File: src/rtl/result_pkg.sv
// rtl/result_pkg.sv - frame constants, serializer state type and frame byte mux for result_uart_tx
package result_pkg;

  localparam logic [7:0] FRAME_HDR = 8'hA5;
  localparam int         NUM_BYTES = 9;
  localparam int         N_REG     = 12;

  typedef enum logic [1:0] {IDLE, START, DATA, STOP} tx_state_t;

  // snap = {r1, r2, r3, r4}; odd bytes carry the high nibble, even bytes the low byte
  function automatic logic [7:0] frame_byte(input logic [4*N_REG-1:0] snap,
                                            input logic [3:0]         idx);
    logic [7:0] b;
    case (idx)
      4'd1:    b = {4'h0, snap[47:44]};
      4'd2:    b = snap[43:36];
      4'd3:    b = {4'h0, snap[35:32]};
      4'd4:    b = snap[31:24];
      4'd5:    b = {4'h0, snap[23:20]};
      4'd6:    b = snap[19:12];
      4'd7:    b = {4'h0, snap[11:8]};
      4'd8:    b = snap[7:0];
      default: b = FRAME_HDR;
    endcase
    return b;
  endfunction

endpackage

File: src/rtl/result_uart_tx_if.sv
// rtl/result_uart_tx_if.sv - result inputs, trigger flag and serial line bundle
interface result_uart_tx_if;
  import result_pkg::*;

  logic [N_REG-1:0] r1;
  logic [N_REG-1:0] r2;
  logic [N_REG-1:0] r3;
  logic [N_REG-1:0] r4;
  logic             end_process;
  logic             tx;
  logic             busy;
  logic             done;

  modport master (output r1, r2, r3, r4, end_process, input tx, busy, done);
  modport slave  (input r1, r2, r3, r4, end_process, output tx, busy, done);

endinterface

File: src/rtl/uart_tx_byte.sv
// rtl/uart_tx_byte.sv - 8N1 byte serializer with baud counter and load/ready handshake
module uart_tx_byte #(
  parameter int CLKS_PER_BIT = 868
) (
  input  logic       clk,
  input  logic       rst_n,
  input  logic       load,
  input  logic [7:0] byte_in,
  output logic       ready,
  output logic       tx
);
  import result_pkg::*;

  localparam int             BW        = (CLKS_PER_BIT > 1) ? $clog2(CLKS_PER_BIT) : 1;
  localparam logic [BW-1:0]  BAUD_LAST = BW'(CLKS_PER_BIT - 1);

  tx_state_t     state, state_n;
  logic [BW-1:0] baud, baud_n;
  logic [2:0]    bit_idx, bit_idx_n;
  logic [7:0]    shreg, shreg_n;
  logic          baud_last;

  assign baud_last = (baud == BAUD_LAST);

  always_ff @(posedge clk or negedge rst_n) begin
    if (!rst_n) begin
      state   <= IDLE;
      baud    <= '0;
      bit_idx <= '0;
      shreg   <= '0;
    end else begin
      state   <= state_n;
      baud    <= baud_n;
      bit_idx <= bit_idx_n;
      shreg   <= shreg_n;
    end
  end

  always_comb begin
    state_n   = state;
    bit_idx_n = bit_idx;
    shreg_n   = shreg;
    ready     = 1'b0;
    tx        = 1'b1;
    baud_n    = (state == IDLE || baud_last) ? '0 : baud + 1'b1;
    case (state)
      IDLE: begin
        ready = 1'b1;
        if (load) begin
          state_n = START;
          shreg_n = byte_in;
        end
      end
      START: begin
        tx = 1'b0;
        if (baud_last) begin
          state_n   = DATA;
          bit_idx_n = '0;
        end
      end
      DATA: begin
        tx = shreg[0];
        if (baud_last) begin
          shreg_n = {1'b0, shreg[7:1]};
          if (bit_idx == 3'd7) state_n = STOP;
          else                 bit_idx_n = bit_idx + 3'd1;
        end
      end
      STOP: begin
        // Accepting the next byte on the last stop cycle keeps bytes back-to-back
        if (baud_last) begin
          ready = 1'b1;
          if (load) begin
            state_n = START;
            shreg_n = byte_in;
          end else begin
            state_n = IDLE;
          end
        end
      end
      default: state_n = IDLE;
    endcase
  end

endmodule

File: src/rtl/result_uart_tx.sv
// rtl/result_uart_tx.sv - snapshots r1..r4 on end_process rising edge and sends a 9-byte UART frame
module result_uart_tx #(
  parameter int CLKS_PER_BIT = 868,
  parameter int N_REG        = 12
) (
  input  logic             clk,
  input  logic             rst_n,
  result_uart_tx_if.slave  bus
);
  import result_pkg::*;

  localparam logic [3:0] LAST_IDX = 4'(NUM_BYTES - 1);

  logic               ep_q;
  logic               busy_q;
  logic               done_q;
  logic [3:0]         byte_idx;
  logic [4*N_REG-1:0] snap;
  logic               trigger;
  logic               ready;
  logic               load_next;
  logic               frame_end;
  logic               load;
  logic [7:0]         byte_in;

  assign trigger   = bus.end_process & ~ep_q & ~busy_q;
  assign load_next = busy_q & ready & (byte_idx != LAST_IDX);
  assign frame_end = busy_q & ready & (byte_idx == LAST_IDX);
  assign load      = trigger | load_next;
  // The header goes out on the trigger edge itself, before the snapshot register is valid
  assign byte_in   = trigger ? FRAME_HDR : frame_byte(snap, byte_idx + 4'd1);

  always_ff @(posedge clk or negedge rst_n) begin
    if (!rst_n) begin
      ep_q     <= 1'b0;
      busy_q   <= 1'b0;
      done_q   <= 1'b0;
      byte_idx <= '0;
      snap     <= '0;
    end else begin
      ep_q   <= bus.end_process;
      done_q <= frame_end;
      if (trigger) begin
        snap     <= {bus.r1, bus.r2, bus.r3, bus.r4};
        busy_q   <= 1'b1;
        byte_idx <= '0;
      end else if (load_next) begin
        byte_idx <= byte_idx + 4'd1;
      end else if (frame_end) begin
        busy_q <= 1'b0;
      end
    end
  end

  uart_tx_byte #(.CLKS_PER_BIT(CLKS_PER_BIT)) u_ser (
    .clk     (clk),
    .rst_n   (rst_n),
    .load    (load),
    .byte_in (byte_in),
    .ready   (ready),
    .tx      (bus.tx)
  );

  assign bus.busy = busy_q;
  assign bus.done = done_q;

endmodule
File: src/flat_wrapper.sv
// flat-port wrapper written by rule: the top's interface ports become plain ports
module result_uart_tx_flat import result_pkg::*;
#(
  parameter int CLKS_PER_BIT = 868,
  parameter int N_REG        = 12
)
  (clk, rst_n, bus_r1, bus_r2, bus_r3, bus_r4, bus_end_process, bus_tx, bus_busy, bus_done);
  result_uart_tx_if bus_i ();
  input  logic clk;
  input  logic rst_n;
  input wire logic [$bits(bus_i.r1)-1:0] bus_r1;
  input wire logic [$bits(bus_i.r2)-1:0] bus_r2;
  input wire logic [$bits(bus_i.r3)-1:0] bus_r3;
  input wire logic [$bits(bus_i.r4)-1:0] bus_r4;
  input wire logic [$bits(bus_i.end_process)-1:0] bus_end_process;
  output wire logic [$bits(bus_i.tx)-1:0] bus_tx;
  output wire logic [$bits(bus_i.busy)-1:0] bus_busy;
  output wire logic [$bits(bus_i.done)-1:0] bus_done;
  assign bus_i.r1 = bus_r1;
  assign bus_i.r2 = bus_r2;
  assign bus_i.r3 = bus_r3;
  assign bus_i.r4 = bus_r4;
  assign bus_i.end_process = bus_end_process;
  assign bus_tx = bus_i.tx;
  assign bus_busy = bus_i.busy;
  assign bus_done = bus_i.done;
  result_uart_tx #(.CLKS_PER_BIT(CLKS_PER_BIT), .N_REG(N_REG)) u_core (.clk(clk), .rst_n(rst_n), .bus(bus_i));
endmodule
File: config.mk
export PLATFORM = ihp-sg13g2
export DESIGN_NAME = result_uart_tx_flat
export DESIGN_NICKNAME = d
export VERILOG_FILES = /design/src/rtl/result_pkg.sv /design/src/rtl/result_uart_tx_if.sv /design/src/rtl/uart_tx_byte.sv /design/src/rtl/result_uart_tx.sv /design/src/flat_wrapper.sv
export SDC_FILE = /design/constraint.sdc
export NUM_CORES = 1
export LEC_CHECK = 0
export ABC_AREA = 1
export BUFFER_PORTS_ARGS = -buffer_cell sg13g2_buf_2
export CORE_AREA = 22 22 149 178
export CTS_CLUSTER_DIAMETER = 60
export DETAILED_ROUTE_END_ITERATION = 16
export DIE_AREA = 0 0 171 200
export HOLD_SLACK_MARGIN = 0.03
export PLACE_DENSITY_LB_ADDON = 0.05
export SETUP_SLACK_MARGIN = 0.4
export SYNTH_ARGS = -nofsm -noshare
export SYNTH_HDL_FRONTEND = slang
export SYNTH_SLANG_ARGS = --single-unit
File: constraint.sdc
create_clock -name clk -period 1.5 [get_ports clk]
set_input_delay 0.225 -clock clk [delete_from_list [all_inputs] [get_ports clk]]
set_output_delay 0.225 -clock clk [all_outputs]
set_load 0.05 [all_outputs]
## After elaboration in Yosys (flattened, before gate mapping)

Index checks and enable logic that the tools add are counted.

| word-level totals | value |
|---|---|
| flip-flop bits (word level) | 78 |
| bits of input ports | 51 |
| output and inout port bits | 3 |
| word-level logic and storage cells | 78 |

| cells by class | value |
|---|---|
| add/sub/neg operators | 3 |
| equal/unequal tests | 22 |
| mux-type cells | 26 |
| bitwise logic cells | 8 |
| reduce and logical (&&, ||, !) cells | 10 |

Operator list:

| kind | number |
|---|---|
| case mux 8 bit (8 select lines) | 1 |
| 2-to-1 mux 8 bit | 4 |
| case mux 8 bit (3 select lines) | 1 |
| == test 4 x 3 -> 1 bit (second input constant) | 4 |
| adder 10 x 1 -> 10 bit (second input constant) | 1 |
| == test 10 bit (second input constant) | 1 |
| 2-to-1 mux 10 bit | 1 |
| 2-to-1 mux 2 bit | 5 |
| inequality test 2 bit (second input constant) | 5 |
| 2-to-1 mux 3 bit | 3 |
| == test 4 x 2 -> 1 bit (second input constant) | 2 |
| == test 4 bit (second input constant) | 2 |
| 2-to-1 mux 4 bit | 2 |
| case mux 2 bit (4 select lines) | 1 |
| case mux 3 bit (2 select lines) | 1 |
| nonzero test 2 bit | 3 |
| AND 1 bit | 5 |
| 2-to-1 mux 1 bit | 5 |
| AND reduction 5 bit | 1 |
| adder 4 x 1 -> 4 bit (second input constant) | 1 |
| == test 2 bit (second input constant) | 2 |
| == test 4 x 1 -> 1 bit (second input constant) | 1 |
| inequality test 2 x 1 -> 1 bit (second input constant) | 2 |
| inequality test 4 bit (second input constant) | 1 |
| other kinds (12) | 14 |

## Depth between registers and ports, before layout

Gate-level depths: netlist of the first run.

| logic depth | value |
|---|---|
| depth after elaboration | 9 |
| depth in mapped cells | 11 |
| mapped depth without buffers | 11 |

## Cells and area by module

From an unflattened synthesis of the first run, not the netlist that was laid out.

| second synthesis, totals | value |
|---|---|
| cell total of the unflattened synthesis | 367 |
| area total of the unflattened synthesis | 6840.2 um^2 |

By module, submodules not included:

| module | times used | cells an instance | area an instance (um^2) | seq. area each (um^2) |
|---|---|---|---|---|
| result_uart_tx | 1 | 231 | 4728.2 | 2694.4 |
| uart_tx_byte | 1 | 136 | 2112.0 | 1126.7 |

## Worst setup path after synthesis of the first run

Ideal clock, no wire load.

| timing path | value |
|---|---|
| kind | register -> register |
| start point | register u_core.busy_q, in the netlist u_core.bus.busy |
| end point | register u_core.snap[5] |
| setup time | 0.122 ns |
| arrival time | 1.183 ns |
| required time | 1.378 ns |
| slack | 0.195 ns |
| stages on the path, launching flop included | 7 |
| buffers on the path | 3 |
| period minus slack after synthesis | 1.305 ns |
| cells stage by stage | dfrbpq_1 -> inv_1 -> nand3_1 -> buf_1 -> buf_1 -> buf_1 -> mux2_1 |

| between the ends | value |
|---|---|
| word-level cells in the longest chain between the ends | 2 |

Ends and longest elaborated chain:

| element | RTL line | RTL |
|---|---|---|
| from (decl) | result_uart_tx.sv:15 | `logic busy_q;` |
| from (signal assigned) | result_uart_tx.sv:36 | `busy_q <= 1'b0;` |
| from (signal assigned) | result_uart_tx.sv:45 | `busy_q <= 1'b1;` |
| from (signal assigned) | result_uart_tx.sv:50 | `busy_q <= 1'b0;` |
| inverter 1 bit | result_uart_tx.sv:26 | `assign trigger = bus.end_process & ~ep_q & ~busy_q;` |
| AND 1 bit | result_uart_tx.sv:26 |  |
| to (signal assigned) | result_uart_tx.sv:44 | `snap <= {bus.r1, bus.r2, bus.r3, bus.r4};` |
| to (decl) | result_uart_tx.sv:18 | `logic [4*N_REG-1:0] snap;` |

No other way between the ends.
A chain may end at the register's enable or synchronous reset.

## Worst setup path after layout of the first run

| timing path | value |
|---|---|
| start point | register u_core.u_ser.baud[2] |
| end point | register u_core.byte_idx[0] |

| between the ends | value |
|---|---|
| word-level cells in the longest chain between the ends | 6 |

Ends and longest elaborated chain:

| element | RTL line | RTL |
|---|---|---|
| from (decl) | uart_tx_byte.sv:18 | `logic [BW-1:0] baud, baud_n;` |
| from (signal assigned) | uart_tx_byte.sv:33 | `baud <= baud_n;` |
| == test 10 bit | uart_tx_byte.sv:23 | `assign baud_last = (baud == BAUD_LAST);` |
| 2-to-1 mux 1 bit | uart_tx_byte.sv:71 | `if (baud_last) begin` |
| case mux 1 bit (2 select lines) | uart_tx_byte.sv:46 | `case (state)` |
| AND 1 bit (2 in series) | result_uart_tx.sv:27 | `assign load_next = busy_q & ready & (byte_idx != LAST_IDX);` |
| nonzero test 2 bit (no source line) | -- |  |
| to (signal assigned) | result_uart_tx.sv:48 | `byte_idx <= byte_idx + 4'd1;` |
| to (decl) | result_uart_tx.sv:17 | `logic [3:0] byte_idx;` |

No other way between the ends.

==> reports/qor_table.md, run 1 <==
| Metric | This run | Unit |
| --- | --- | --- |
| Status | finished with violations | - |
| Failing checks | fanout limit | - |
| CORE AREA | 19600 | um^2 |
| Number of filler cells placed in the layout | 1192 | - |
| Source of the critical timing path | u_core.u_ser.baud[2]$_DFF_PN0_ | - |
| Critical-path maximum fanout | 6 | - |
| Global-route wire length before repair | 22000 | um |
| Setup repair after global routing missed its margin | yes | - |
| Number of nets with antenna violations after routing | 0 | - |
| HP Class | input pin to flop | - |
| Congestion Overflow GR | 0 | - |
| Clock-pin slew reported for the worst setup and hold paths after clock tree synthesis | 0.03 | ns |
| Average via count per standard cell | 5.61 | - |
| Final std cell area, no fill | 8910 | um^2 |
| Count of non-filler cells in the finished layout | 532 | - |
| Buffers on Ports | 53 | - |
| Power per standard cell area | 589 | nW/um^2 |
| Cell Count Post-Placement | 454 | - |
| Height of the die | 200 | um |
| Commonest cells after routing, fill and taps aside | 73 x buf_2, 69 x dfrbpq_1, 61 x nand2_1, 60 x buf_1, 44 x mux2_1 | - |
| Slew headroom | 0.904 | - |
| Final clock period utilization by the worst path | 0.797 | - |
| Number of cells produced by synthesis | 376 | - |
| Final HPWL DP | 10700 | um |
| Clk sinks | 78 | - |
| GRT Resource Usage Total | 0.0594 | - |
| Most common cell after layout, fill and taps aside | buf_2 | - |
| Routed wirelength normalized by instance count | 26.9 | um |
| Total CTS buffers | 17 | - |
| Max Root-Sink Buffers | 2 | - |
| Number of max-fanout violations in the final report | 1 | - |
| Multi-input gate area | 2770 | um^2 |
| Detailed-routing iteration count for the pre-antenna-repair pass | 4 | - |
| Sequential-to-total area share from yosys stat | 0.574 | - |
| Slew at the pin closest to its max-slew limit | 0.241 | ns |
| Mapped Area | 6650 | um^2 |
| I/O pin count | 54 | - |
| Tapcells | 0 | - |
| Required time at the worst-slack endpoint | 1.67 | ns |
| YS warnings | 1 | - |
| Routability cong. | 0.510 | - |
| Number of max-cap violations | 0 | - |
| Net count of the mapped netlist | 427 | - |
| Final critical-path required period | 1.20 | ns |
| Clock tree from TritonCTS | built | - |
| Reg-to-reg critical path endpoint | u_core.byte_idx[0]$_DFFE_PN0P_ | - |
| Initial antenna violation count | 0 | - |
| Mean Syn Cell Area | 17.7 | um^2 |
| Max-slew violation count | 0 | - |
| FF-to-FF Start | u_core.u_ser.baud[2]$_DFF_PN0_ | - |
| DRC | 0 | - |
| Synthesis-to-finish area growth | 34.0 | % |
| Number of violations reported at the end of detailed-routing iteration 0 | 141 | - |
| WP data arrival | 1.37 | ns |
| Nature of the critical path startpoint | flop | - |
| Via Count | 2986 | - |
| Pin count of the biggest net entering global routing | 17 | - |
| Insertion delay to the later sink of the worst-skew pair | 0.30 | ns |
| Number of endpoints failing setup at the final stage | 0 | - |
| Count of cells along the worst register-to-register path | 12 | - |
| Flops & latches, synth | 78 | - |
| Worst-case register-to-register setup slack | 0.30 | ns |
| Root Driver | buf_8 | - |
| Leakage | 726 | nW |
| Sum of Metal4 wire segment lengths after detailed routing | 238 | um |
| Standard-cell rows | 41 | - |
| Path type of the worst setup path | flop to flop | - |
| Via count of the first global-routing pass | 3301 | - |
| Endpoint kind of the worst setup timing path | flop | - |
| Overall routed net length | 14300 | um |
| Nets@finish | 571 | - |
| Number of endpoints with negative hold slack in the final report | 0 | - |
| Register area | 3840 | um^2 |
| Endpoint of the worst setup timing path | u_core.byte_idx[0]$_DFFE_PN0P_ | - |
| Number of distinct library cells after synthesis | 23 | - |
| Initial Util | 0.339 | - |
| Die X | 171 | um |
| DRT Metal2 WL | 8100 | um |
| Die area | 34200 | um^2 |
| CTS H-tree lvls | 4 | - |
| Max Clock Freq | 0.836 | GHz |
| Final-layout setup total negative slack | 0 | ns |
| Ratio of cells with drive above 1 in the final layout | 0.320 | - |
| Length of routed Metal3 wiring | 5990 | um |
| Post-Place Cell Area | 7330 | um^2 |
| Total power consumption of the routed design | 5.25 | mW |
| Count of antenna diodes in the layout | 0 | - |
| Worst setup skew after layout | 0.00290 | ns |
| VDD IR-drop max | 0.0317 | V |
## worst max-delay path, cell delays in order, from the launching register on
cell	delay, ns
dfrbpq_2	0.19
inv_4	0.03
nand3_1	0.12
nor2_2	0.09
nand2_2	0.06
nand2_2	0.06
nand3_1	0.12
buf_2	0.13
buf_1	0.09
nor2_2	0.07
inv_2	0.05
nand2_2	0.03
a21oi_1	0.04
## kinds of logic (layout without fill, tap and decap cells)
kind of cell | after synthesis | after routing | synth area share
and+or+nand+nor | 175 | 175 | 0.215
DFF | 78 | 78 | 0.574
muxes | 44 | 44 | 0.120
buffers and inverters | 42 | 198 | 0.0385
AOI/OAI and AO/OA | 37 | 37 | 0.0515
## sequential cells by signal (all words and copies together), names as in the netlist
name / count
u_core.u_ser.baud: 10
u_core.bus.busy: 1
u_core.bus.done: 1
u_core.snap: 48
u_core.u_ser.state: 2
u_core.byte_idx: 4
u_core.u_ser.shreg: 8
u_core.ep_q: 1
u_core.u_ser.bit_idx: 3
## synthesized netlist by cell type (all sizes together)
cell type  instances  share of area
and2               1         0.0014
nand2             81          0.091
nand3             16          0.022
buf                8         0.0087
inv               34          0.030
dfrbpq            78           0.57
a21o               1         0.0019
a22oi              2         0.0033
nor2b             17          0.023
a21oi             23          0.031
nand3b             1         0.0019
nand2b             3         0.0057
mux2              44           0.12
nand4              5         0.0082
o21ai             11          0.015
nor2              33          0.037
nor4               4         0.0065
nor3              14          0.019
## per-layer routing
layer,part of all wire,vias up,GRT usage
Metal3,0.42,30,0.0914
Metal1,-,1615,-
Metal5,0,-,0
Metal4,0.017,0,0.000934
Metal2,0.57,1341,0.152
## worst min path at each step
stage                                           endpoint                      startpoint  cells past startpoint  slack, ns
after floorplan           u_core.u_ser.baud[0]$_DFF_PN0_  u_core.u_ser.baud[0]$_DFF_PN0_                      1       0.25
after global placement    u_core.u_ser.baud[0]$_DFF_PN0_  u_core.u_ser.baud[0]$_DFF_PN0_                      1       0.26
after detailed placement  u_core.u_ser.baud[0]$_DFF_PN0_  u_core.u_ser.baud[0]$_DFF_PN0_                      1       0.26
after CTS                    u_core.snap[37]$_DFFE_PN0P_                       bus_r1[1]                      3       0.08
after global routing         u_core.snap[37]$_DFFE_PN0P_                       bus_r1[1]                      3       0.09
final                        u_core.snap[37]$_DFFE_PN0P_                       bus_r1[1]                      3       0.10
## what timing repair did
item                                   CTS  global route
setup buffers                           35            11
hold buffers                             1             0
pin swaps                                7            14
endpoints found under the hold margin    1             0
gates resized for setup                 53            37
setup endpoints to repair               62            64
## through the flow
| stage | util | setup slack (ns) | hold slack (ns) |
|---|---|---|---|
| after floorplan | - | 0.371 | 0.248 |
| after global placement | 0.373 | 0.0553 | 0.257 |
| after detailed placement | 0.373 | 0.0202 | 0.264 |
| after CTS | 0.442 | 0.298 | 0.0802 |
| after global routing | 0.454 | 0.206 | 0.0910 |
| final | 0.454 | 0.304 | 0.104 |
## power breakdown
group	switching (mW)	total, mW	internal, mW
clock network	0.717	2.41	1.69
logic	0.0416	0.0824	0.0407
registers	0.000167	2.76	2.76
total	0.759	5.25	4.49
## area by class of cell
class	instances	area share
sequential	78	0.431
multi-input combinational	256	0.311
timing repair buffer	133	0.137
clock buffer	29	0.0939
inverter	34	0.0261
clock inverter	2	0.00122
No activity file was read; power rests on OpenSTA's default activity.
==> run 2: changes to the inputs <==
ABC_AREA = 0   (was 1)
CORE_AREA = 22 22 150 179   (was 22 22 149 178)
DIE_AREA = 0 0 172 201   (was 0 0 171 200)
clock period = 1.2 ns   (was 1.5 ns; I/O delays follow)
==> reports/qor_table.md, run 2 <==
| Metric | This run | Unit | Change |
| --- | --- | --- | --- |
| Commonest cells after routing, fill and taps aside | 84 x buf_1, 70 x buf_2, 69 x dfrbpq_1, 65 x mux2_1, 26 x buf_16 | - |  |
| DRT Metal2 WL | 7940 | um | -2.0% |
| Status | finished with violations | - |  |
| Register with the highest flop count | u_core.snap | - |  |
| Max Root-Sink Buffers | 2 | - | unchanged |
| Predominant post-synthesis flop cell | dfrbpq_1 | - |  |
| Global-route wire length before repair | 21400 | um | -2.6% |
| Routed wirelength normalized by instance count | 27.4 | um | +1.9% |
| VDD IR-drop max | 0.00991 | V | -69% |
| Length of routed Metal3 wiring | 5670 | um | -5.3% |
| Number of flip-flops in the largest register | 48 | - | unchanged |
| Max-slew violation count | 0 | - | unchanged |
| Max Clock Freq | 0.797 | GHz | -4.7% |
| Die area | 34600 | um^2 | +1.1% |
| Top area cells in the synthesized netlist | dfrbpq_1 57%, mux2_1 17%, nor2_1 2.5% | - |  |
| Flops & latches, synth | 78 | - | unchanged |
| Clock tree from TritonCTS | built | - |  |
| Number of filler cells placed in the layout | 1146 | - | -3.9% |
| Initial antenna violation count | 0 | - | unchanged |
| Slew at the pin closest to its max-slew limit | 0.264 | ns | +0.0224 ns |
| Largest registers | u_core.snap (48), u_core.u_ser.baud (10), u_core.u_ser.shreg (8) | - |  |
| Slew headroom | 0.895 | - | -0.00893 |
| I/O pin count | 54 | - | unchanged |
| Endpoint kind of the worst setup timing path | flop | - |  |
| Most common cell in the netlist | dfrbpq_1 | - |  |
| Number of violations reported at the end of detailed-routing iteration 0 | 150 | - | +6.4% |
| HP Class | input pin to flop | - |  |
| Pin count of the biggest net entering global routing | 17 | - | unchanged |
| Nature of the critical path startpoint | flop | - |  |
| Top cell type's share of synthesized area | 0.566 | - | -0.00876 |
| Failing checks | fanout limit, setup timing | - |  |
| Synthesis-to-finish area growth | 41.7 | % |  |
| Mapped Area | 6760 | um^2 | +1.6% |
| Register area | 3840 | um^2 | unchanged |
| Critical-path maximum fanout | 4 | - | -2 |
| Net count of the mapped netlist | 374 | - | -12% |
| Clk sinks | 78 | - | unchanged |
| Number of endpoints with negative hold slack in the final report | 0 | - | unchanged |
| Final critical-path required period | 1.26 | ns | +0.0595 ns |
| Number of endpoints failing setup at the final stage | 3 | - | +3 |
| Final-layout setup total negative slack | -0.0906 | ns | -0.0906 ns |
| Mean Syn Cell Area | 20.9 | um^2 | +18% |
| Multi-input gate area | 2820 | um^2 | +1.9% |
| Number of nets with antenna violations after routing | 0 | - | unchanged |
| Overall routed net length | 13900 | um | -2.9% |
| Setup repair after global routing missed its margin | yes | - |  |
| Sequential-to-total area share from yosys stat | 0.566 | - | -0.00876 |
| Number of max-cap violations | 0 | - | unchanged |
| Total power consumption of the routed design | 6.59 | mW | +26% |
| Average via count per standard cell | 5.66 | - | +0.92% |
| CTS H-tree lvls | 4 | - | unchanged |
| Via Count | 2872 | - | -3.8% |
| Total CTS buffers | 17 | - | unchanged |
| Final HPWL DP | 10500 | um | -2.1% |
| Die X | 172 | um | +0.58% |
| Tapcells | 0 | - | unchanged |
| Final clock period utilization by the worst path | 1.05 | - | +0.249 |
| Congestion Overflow GR | 0 | - | unchanged |
| Number of distinct library cells after synthesis | 31 | - | +35% |
| CORE AREA | 19800 | um^2 | +0.76% |
| Routability cong. | 0.502 | - | -1.5% |
| Top cell type by total area after synthesis | dfrbpq_1 | - |  |
| DRC | 0 | - | unchanged |
| Clock-pin slew reported for the worst setup and hold paths after clock tree synthesis | 0.03 | ns | about the same |
| Initial Util | 0.341 | - | +0.00268 |
| Root Driver | buf_8 | - |  |
| Leakage | 714 | nW | -1.7% |
| Worst setup skew after layout | 0.00584 | ns | +0.00294 ns |
| Detailed-routing iteration count for the pre-antenna-repair pass | 4 | - | unchanged |
| Insertion delay to the later sink of the worst-skew pair | 0.30 | ns | about the same |
| Power per standard cell area | 688 | nW/um^2 | +17% |
| Sum of Metal4 wire segment lengths after detailed routing | 300 | um | +26% |
| Nets@finish | 546 | - | -4.4% |
| Ratio of cells with drive above 1 in the final layout | 0.300 | - | -0.0197 |
| Height of the die | 201 | um | +0.50% |
| YS warnings | 1 | - | unchanged |
| Setup ws final | -0.0554 | ns | -0.360 ns |
| GRT Resource Usage Total | 0.0575 | - | -0.00187 |
| WP data arrival | 1.44 | ns | +0.07 ns |
| Number of cells produced by synthesis | 323 | - | -14% |
| Most common library cells after synthesis | 78 x dfrbpq_1, 65 x mux2_1, 23 x nor2_1, 22 x nand2_1, 13 x inv_1 | - |  |
| Standard-cell rows | 41 | - | unchanged |
| Count of antenna diodes in the layout | 0 | - | unchanged |
| Worst hold margin | 0.0699 | ns | -0.0345 ns |
| Most common cell after layout, fill and taps aside | buf_1 | - |  |
| Path type of the worst setup path | flop to flop | - |  |
| Number of max-fanout violations in the final report | 1 | - | unchanged |
| Required time at the worst-slack endpoint | 1.39 | ns | -0.28 ns |
| Via count of the first global-routing pass | 3136 | - | -5.0% |
| Buffers on Ports | 53 | - | unchanged |
run 2: changes by cell type in the layout (fill, tap and decap cells not counted), sizes merged, moves of 7 or more:
cell   change
mux2      +21
a22oi     +10
buf       +36
xnor2      +7
a21oi     -11
nor3      -11
nor2       -8
nor2b      -9
inv       -21
nand2     -58
run 2: area by class of cell:
type,instances,share of cell area
Timing Repair Buffer,169,0.207
Clock buffer,29,0.0874
Inverter,13,0.00872
Sequential cell,78,0.401
Clock inverter,2,0.00114
Multi-Input combinational cell,216,0.295
run 2: stage by stage:
step | utilization | setup slack, ns | instances | instance area, um^2
3_3_place_gp | 0.395 | 0.00371 | 432 | 7810
2_1_floorplan | - | 0.0478 | 323 | 6870
5_1_grt | 0.484 | -0.112 | 507 | 9570
4_1_cts | 0.466 | -0.00858 | 484 | 9230
6_report | 0.484 | -0.0554 | 507 | 9570
3_5_place_dp | 0.395 | -0.0175 | 432 | 7810
run 2: path summary, 6_finish.rpt:
kind | end | slack, ns | startpoint | cells past startpoint
hold reg to reg | u_core.snap[41]$_DFFE_PN0P_ | 0.31 | u_core.snap[41]$_DFFE_PN0P_ | 1
max in group asynchronous | u_core.u_ser.shreg[4]$_DFFE_PN0P_ | 0.70 | rst_n | 3
setup reg to reg | u_core.byte_idx[1]$_DFFE_PN0P_ | -0.06 | u_core.u_ser.baud[0]$_DFF_PN0_ | 8
min in group asynchronous | u_core.u_ser.shreg[3]$_DFFE_PN0P_ | 0.13 | rst_n | 1
setup / recovery | u_core.byte_idx[1]$_DFFE_PN0P_ | -0.06 | u_core.u_ser.baud[0]$_DFF_PN0_ | 8
hold / removal | u_core.snap[10]$_DFFE_PN0P_ | 0.07 | bus_r4[10] | 2
run 2: report_power, final:
group	total, mW	internal, mW	switching (mW)
Combinational	0.105	0.0529	0.0522
Sequential	3.50	3.50	0.000366
Clock	2.98	2.11	0.873
Total	6.59	5.66	0.926
run 2: worst max-delay path, cell delays in order (launching register included):
cell      delay [ns]
dfrbpq_2        0.20
nand2_2         0.05
or4_1           0.21
o21ai_1         0.18
buf_1           0.12
nand4_1         0.11
buf_2           0.12
nor3_2          0.07
or2_1           0.08
run 2: what timing repair did:
action,in CTS,in global routing
hold buffers,1,0
setup endpoints to repair,77,78
setup buffers,20,23
pin swaps,13,19
hold endpoints to repair,1,0
gates resized for setup,46,29
run 2: layer usage:
metal,track usage,vias to the layer above,share of wire
Metal1,-,1574,-
Metal2,0.152,1262,0.57
Metal3,0.0862,36,0.41
Metal4,0,0,0.022
Metal5,0,-,0
run 2: kinds of logic (layout without fill, tap and decap cells):
kind of cell	after synthesis	count (layout)	synth area share
and+or+nand+nor	97	97	0.127
DFF	78	78	0.566
muxes	68	68	0.192
AOI/OAI and AO/OA	40	40	0.0612
buffers and inverters	29	213	0.0309
xor gates and xnor gates	11	11	0.0236
==> run 3: changes to the inputs <==
clock period = 1.21 ns   (was 1.2 ns; I/O delays follow)
==> reports/qor_table.md, run 3 (same netlist as run 2, synthesis figures left out) <==
| Metric | This run | Unit | Change |
| --- | --- | --- | --- |
| Final HPWL DP | 10300 | um | -1.5% |
| Clock-pin slew reported for the worst setup and hold paths after clock tree synthesis | 0.03 | ns | about the same |
| Critical-path maximum fanout | 4 | - | unchanged |
| Leakage | 726 | nW | +1.8% |
| Buffers on Ports | 53 | - | unchanged |
| Required time at the worst-slack endpoint | 1.39 | ns | about the same |
| Count of non-filler cells in the finished layout | 482 | - | -4.9% |
| Cell Count Post-Placement | 424 | - | -1.9% |
| Status | finished with violations | - |  |
| Number of flip-flops in the largest register | 48 | - | unchanged |
| Root Driver | buf_8 | - |  |
| Setup ws final | -0.0206 | ns | +0.0349 ns |
| Number of endpoints with negative hold slack in the final report | 0 | - | unchanged |
| Number of filler cells placed in the layout | 1133 | - | -1.1% |
| Library cell contributing the largest single delay on the critical path | and4_2 | - |  |
| Slew headroom | 0.891 | - | -0.00393 |
| Clock tree from TritonCTS | built | - |  |
| Pin count of the biggest net entering global routing | 17 | - | unchanged |
| Register with the highest flop count | u_core.snap | - |  |
| Setup repair after global routing missed its margin | yes | - |  |
| Number of violations reported at the end of detailed-routing iteration 0 | 96 | - | -36% |
| Post-Place Cell Area | 7710 | um^2 | -1.3% |
| DP Worst Slack | -0.0297 | ns | -0.0122 ns |
| HP Class | input pin to flop | - |  |
| Nature of the critical path startpoint | flop | - |  |
| Standard-cell rows | 41 | - | unchanged |
| Total CTS buffers | 17 | - | unchanged |
| Slew at the pin closest to its max-slew limit | 0.274 | ns | +0.00985 ns |
| Number of max-fanout violations in the final report | 1 | - | unchanged |
| Die area | 34600 | um^2 | unchanged |
| Number of max-cap violations | 0 | - | unchanged |
| GRT Resource Usage Total | 0.0560 | - | -0.00149 |
| Overall routed net length | 13700 | um | -1.8% |
| Worst setup skew after layout | 0.00364 | ns | -0.00220 ns |
| Max-slew violation count | 0 | - | unchanged |
| Delay contributed by the slowest stage of the critical path | 0.20 | ns | about the same |
| Max Root-Sink Buffers | 2 | - | unchanged |
| Nets@finish | 521 | - | -4.6% |
| Final critical-path required period | 1.23 | ns | -0.0249 ns |
| VDD IR-drop max | 0.0100 | V | +1.3% |
| Commonest cells after routing, fill and taps aside | 71 x dfrbpq_1, 66 x buf_1, 65 x mux2_1, 65 x buf_2, 27 x buf_16 | - |  |
| Global-route wire length before repair | 20700 | um | -3.3% |
| Power per standard cell area | 698 | nW/um^2 | +1.4% |
| CP Cell Sequence | nand2_2 > or4_1 > buf_1 > o21ai_1 > buf_2 > and4_2 > and4_1 > nor4_1 | - |  |
| Routability cong. | 0.508 | - | +1.2% |
| DRC | 0 | - | unchanged |
| Via Count | 2784 | - | -3.1% |
| WP data arrival | 1.41 | ns | -0.03 ns |
| Endpoint kind of the worst setup timing path | flop | - |  |
| Detailed-routing iteration count for the pre-antenna-repair pass | 4 | - | unchanged |
| Path type of the worst setup path | flop to flop | - |  |
| Synthesis-to-finish area growth | 38.8 | % |  |
| Initial antenna violation count | 0 | - | unchanged |
| I/O pin count | 54 | - | unchanged |
| Via count of the first global-routing pass | 3067 | - | -2.2% |
| CORE AREA | 19800 | um^2 | unchanged |
| Insertion delay to the later sink of the worst-skew pair | 0.30 | ns | about the same |
| Die X | 172 | um | unchanged |
| Final clock period utilization by the worst path | 1.02 | - | -0.0292 |
| Routed wirelength normalized by instance count | 28.4 | um | +3.3% |
| Failing checks | fanout limit, setup timing | - |  |
| Number of nets with antenna violations after routing | 0 | - | unchanged |
| Congestion Overflow GR | 0 | - | unchanged |
| Number of endpoints failing setup at the final stage | 2 | - | -1 |
| Average via count per standard cell | 5.78 | - | +2.0% |
| Most common cell after layout, fill and taps aside | dfrbpq_1 | - |  |
| Largest registers | u_core.snap (48), u_core.u_ser.baud (10), u_core.u_ser.shreg (8) | - |  |
| Tapcells | 0 | - | unchanged |
| Clk sinks | 78 | - | unchanged |
| Ratio of cells with drive above 1 in the final layout | 0.301 | - | +0.00103 |
| Initial Util | 0.341 | - | unchanged |
| Final std cell area, no fill | 9370 | um^2 | -2.0% |
| Max Clock Freq | 0.813 | GHz | +2.0% |
| CTS H-tree lvls | 4 | - | unchanged |
| Count of antenna diodes in the layout | 0 | - | unchanged |
| Height of the die | 201 | um | unchanged |
run 3: changes by cell type in the layout (fill, tap and decap cells not counted), moves of 5 or more:
cell / previous run / this run
buf_1: 84 / 66
buf_2: 70 / 65
nor2_1: 20 / 13
nor2_2: 5 / 12
run 3: worst max-delay path, delay by kind of cell (launching register included):
kind | cells | cell delay (ns)
compound gates | 1 | 0.09
buf+inv | 2 | 0.20
flops | 1 | 0.19
simple gates | 5 | 0.63
run 3: final timing paths:
| path | startpoint | depth (start not counted) | endpoint | slack, ns |
|---|---|---|---|---|
| max | u_core.u_ser.baud[9]$_DFF_PN0_ | 8 | u_core.byte_idx[3]$_DFFE_PN0P_ | -0.02 |
| min | bus_r1[1] | 2 | u_core.snap[37]$_DFFE_PN0P_ | 0.07 |
| max reg2reg | u_core.u_ser.baud[9]$_DFF_PN0_ | 8 | u_core.byte_idx[3]$_DFFE_PN0P_ | -0.02 |
| min reg2reg | u_core.snap[43]$_DFFE_PN0P_ | 1 | u_core.snap[43]$_DFFE_PN0P_ | 0.32 |
| max in group asynchronous | rst_n | 3 | u_core.snap[46]$_DFFE_PN0P_ | 0.67 |
| min in group asynchronous | rst_n | 1 | u_core.byte_idx[0]$_DFFE_PN0P_ | 0.19 |
run 3: what timing repair did:
item                                   in CTS  in global routing
endpoints found under the hold margin       1                  0
resized for setup                          48                 30
pin swaps                                  10                 18
setup endpoints to repair                  77                 78
hold buffers                                1                  0
setup buffers                              14                 12
run 3: cell type report:
class                      instances  area (um^2)  area share
sequential                        78         3830       0.409
multi-input combinational        216         2820       0.301
timing repair buffer             144         1790       0.191
clock buffer                      29          836      0.0892
inverter                          13         76.2     0.00813
clock inverter                     2         10.9     0.00116
run 3: power by group:
| group | switching [mW] | internal, mW |
|---|---|---|
| logic | 0.0515 | 0.0552 |
| clock network | 0.870 | 2.09 |
| registers | 0.000462 | 3.47 |
| total | 0.922 | 5.62 |
run 3: layer usage:
layer | GRT usage | wire length [um] | vias up
Metal1 | - | - | 1528
Metal5 | 0 | 0 | -
Metal2 | 0.143 | 7610 | 1236
Metal3 | 0.0872 | 5950 | 20
Metal4 | 0 | 114 | 0
run 3: through the flow:
stage,TNS [ns],hold slack [ns],util,total power [mW]
after floorplan,0,0.214,-,3.50
after global placement,-0.0122,0.291,0.390,3.60
after detailed placement,-0.0527,0.294,0.390,3.60
after CTS,0,0.0433,0.456,6.60
after global routing,-0.832,0.0449,0.474,6.70
final,-0.0326,0.0707,0.474,6.54
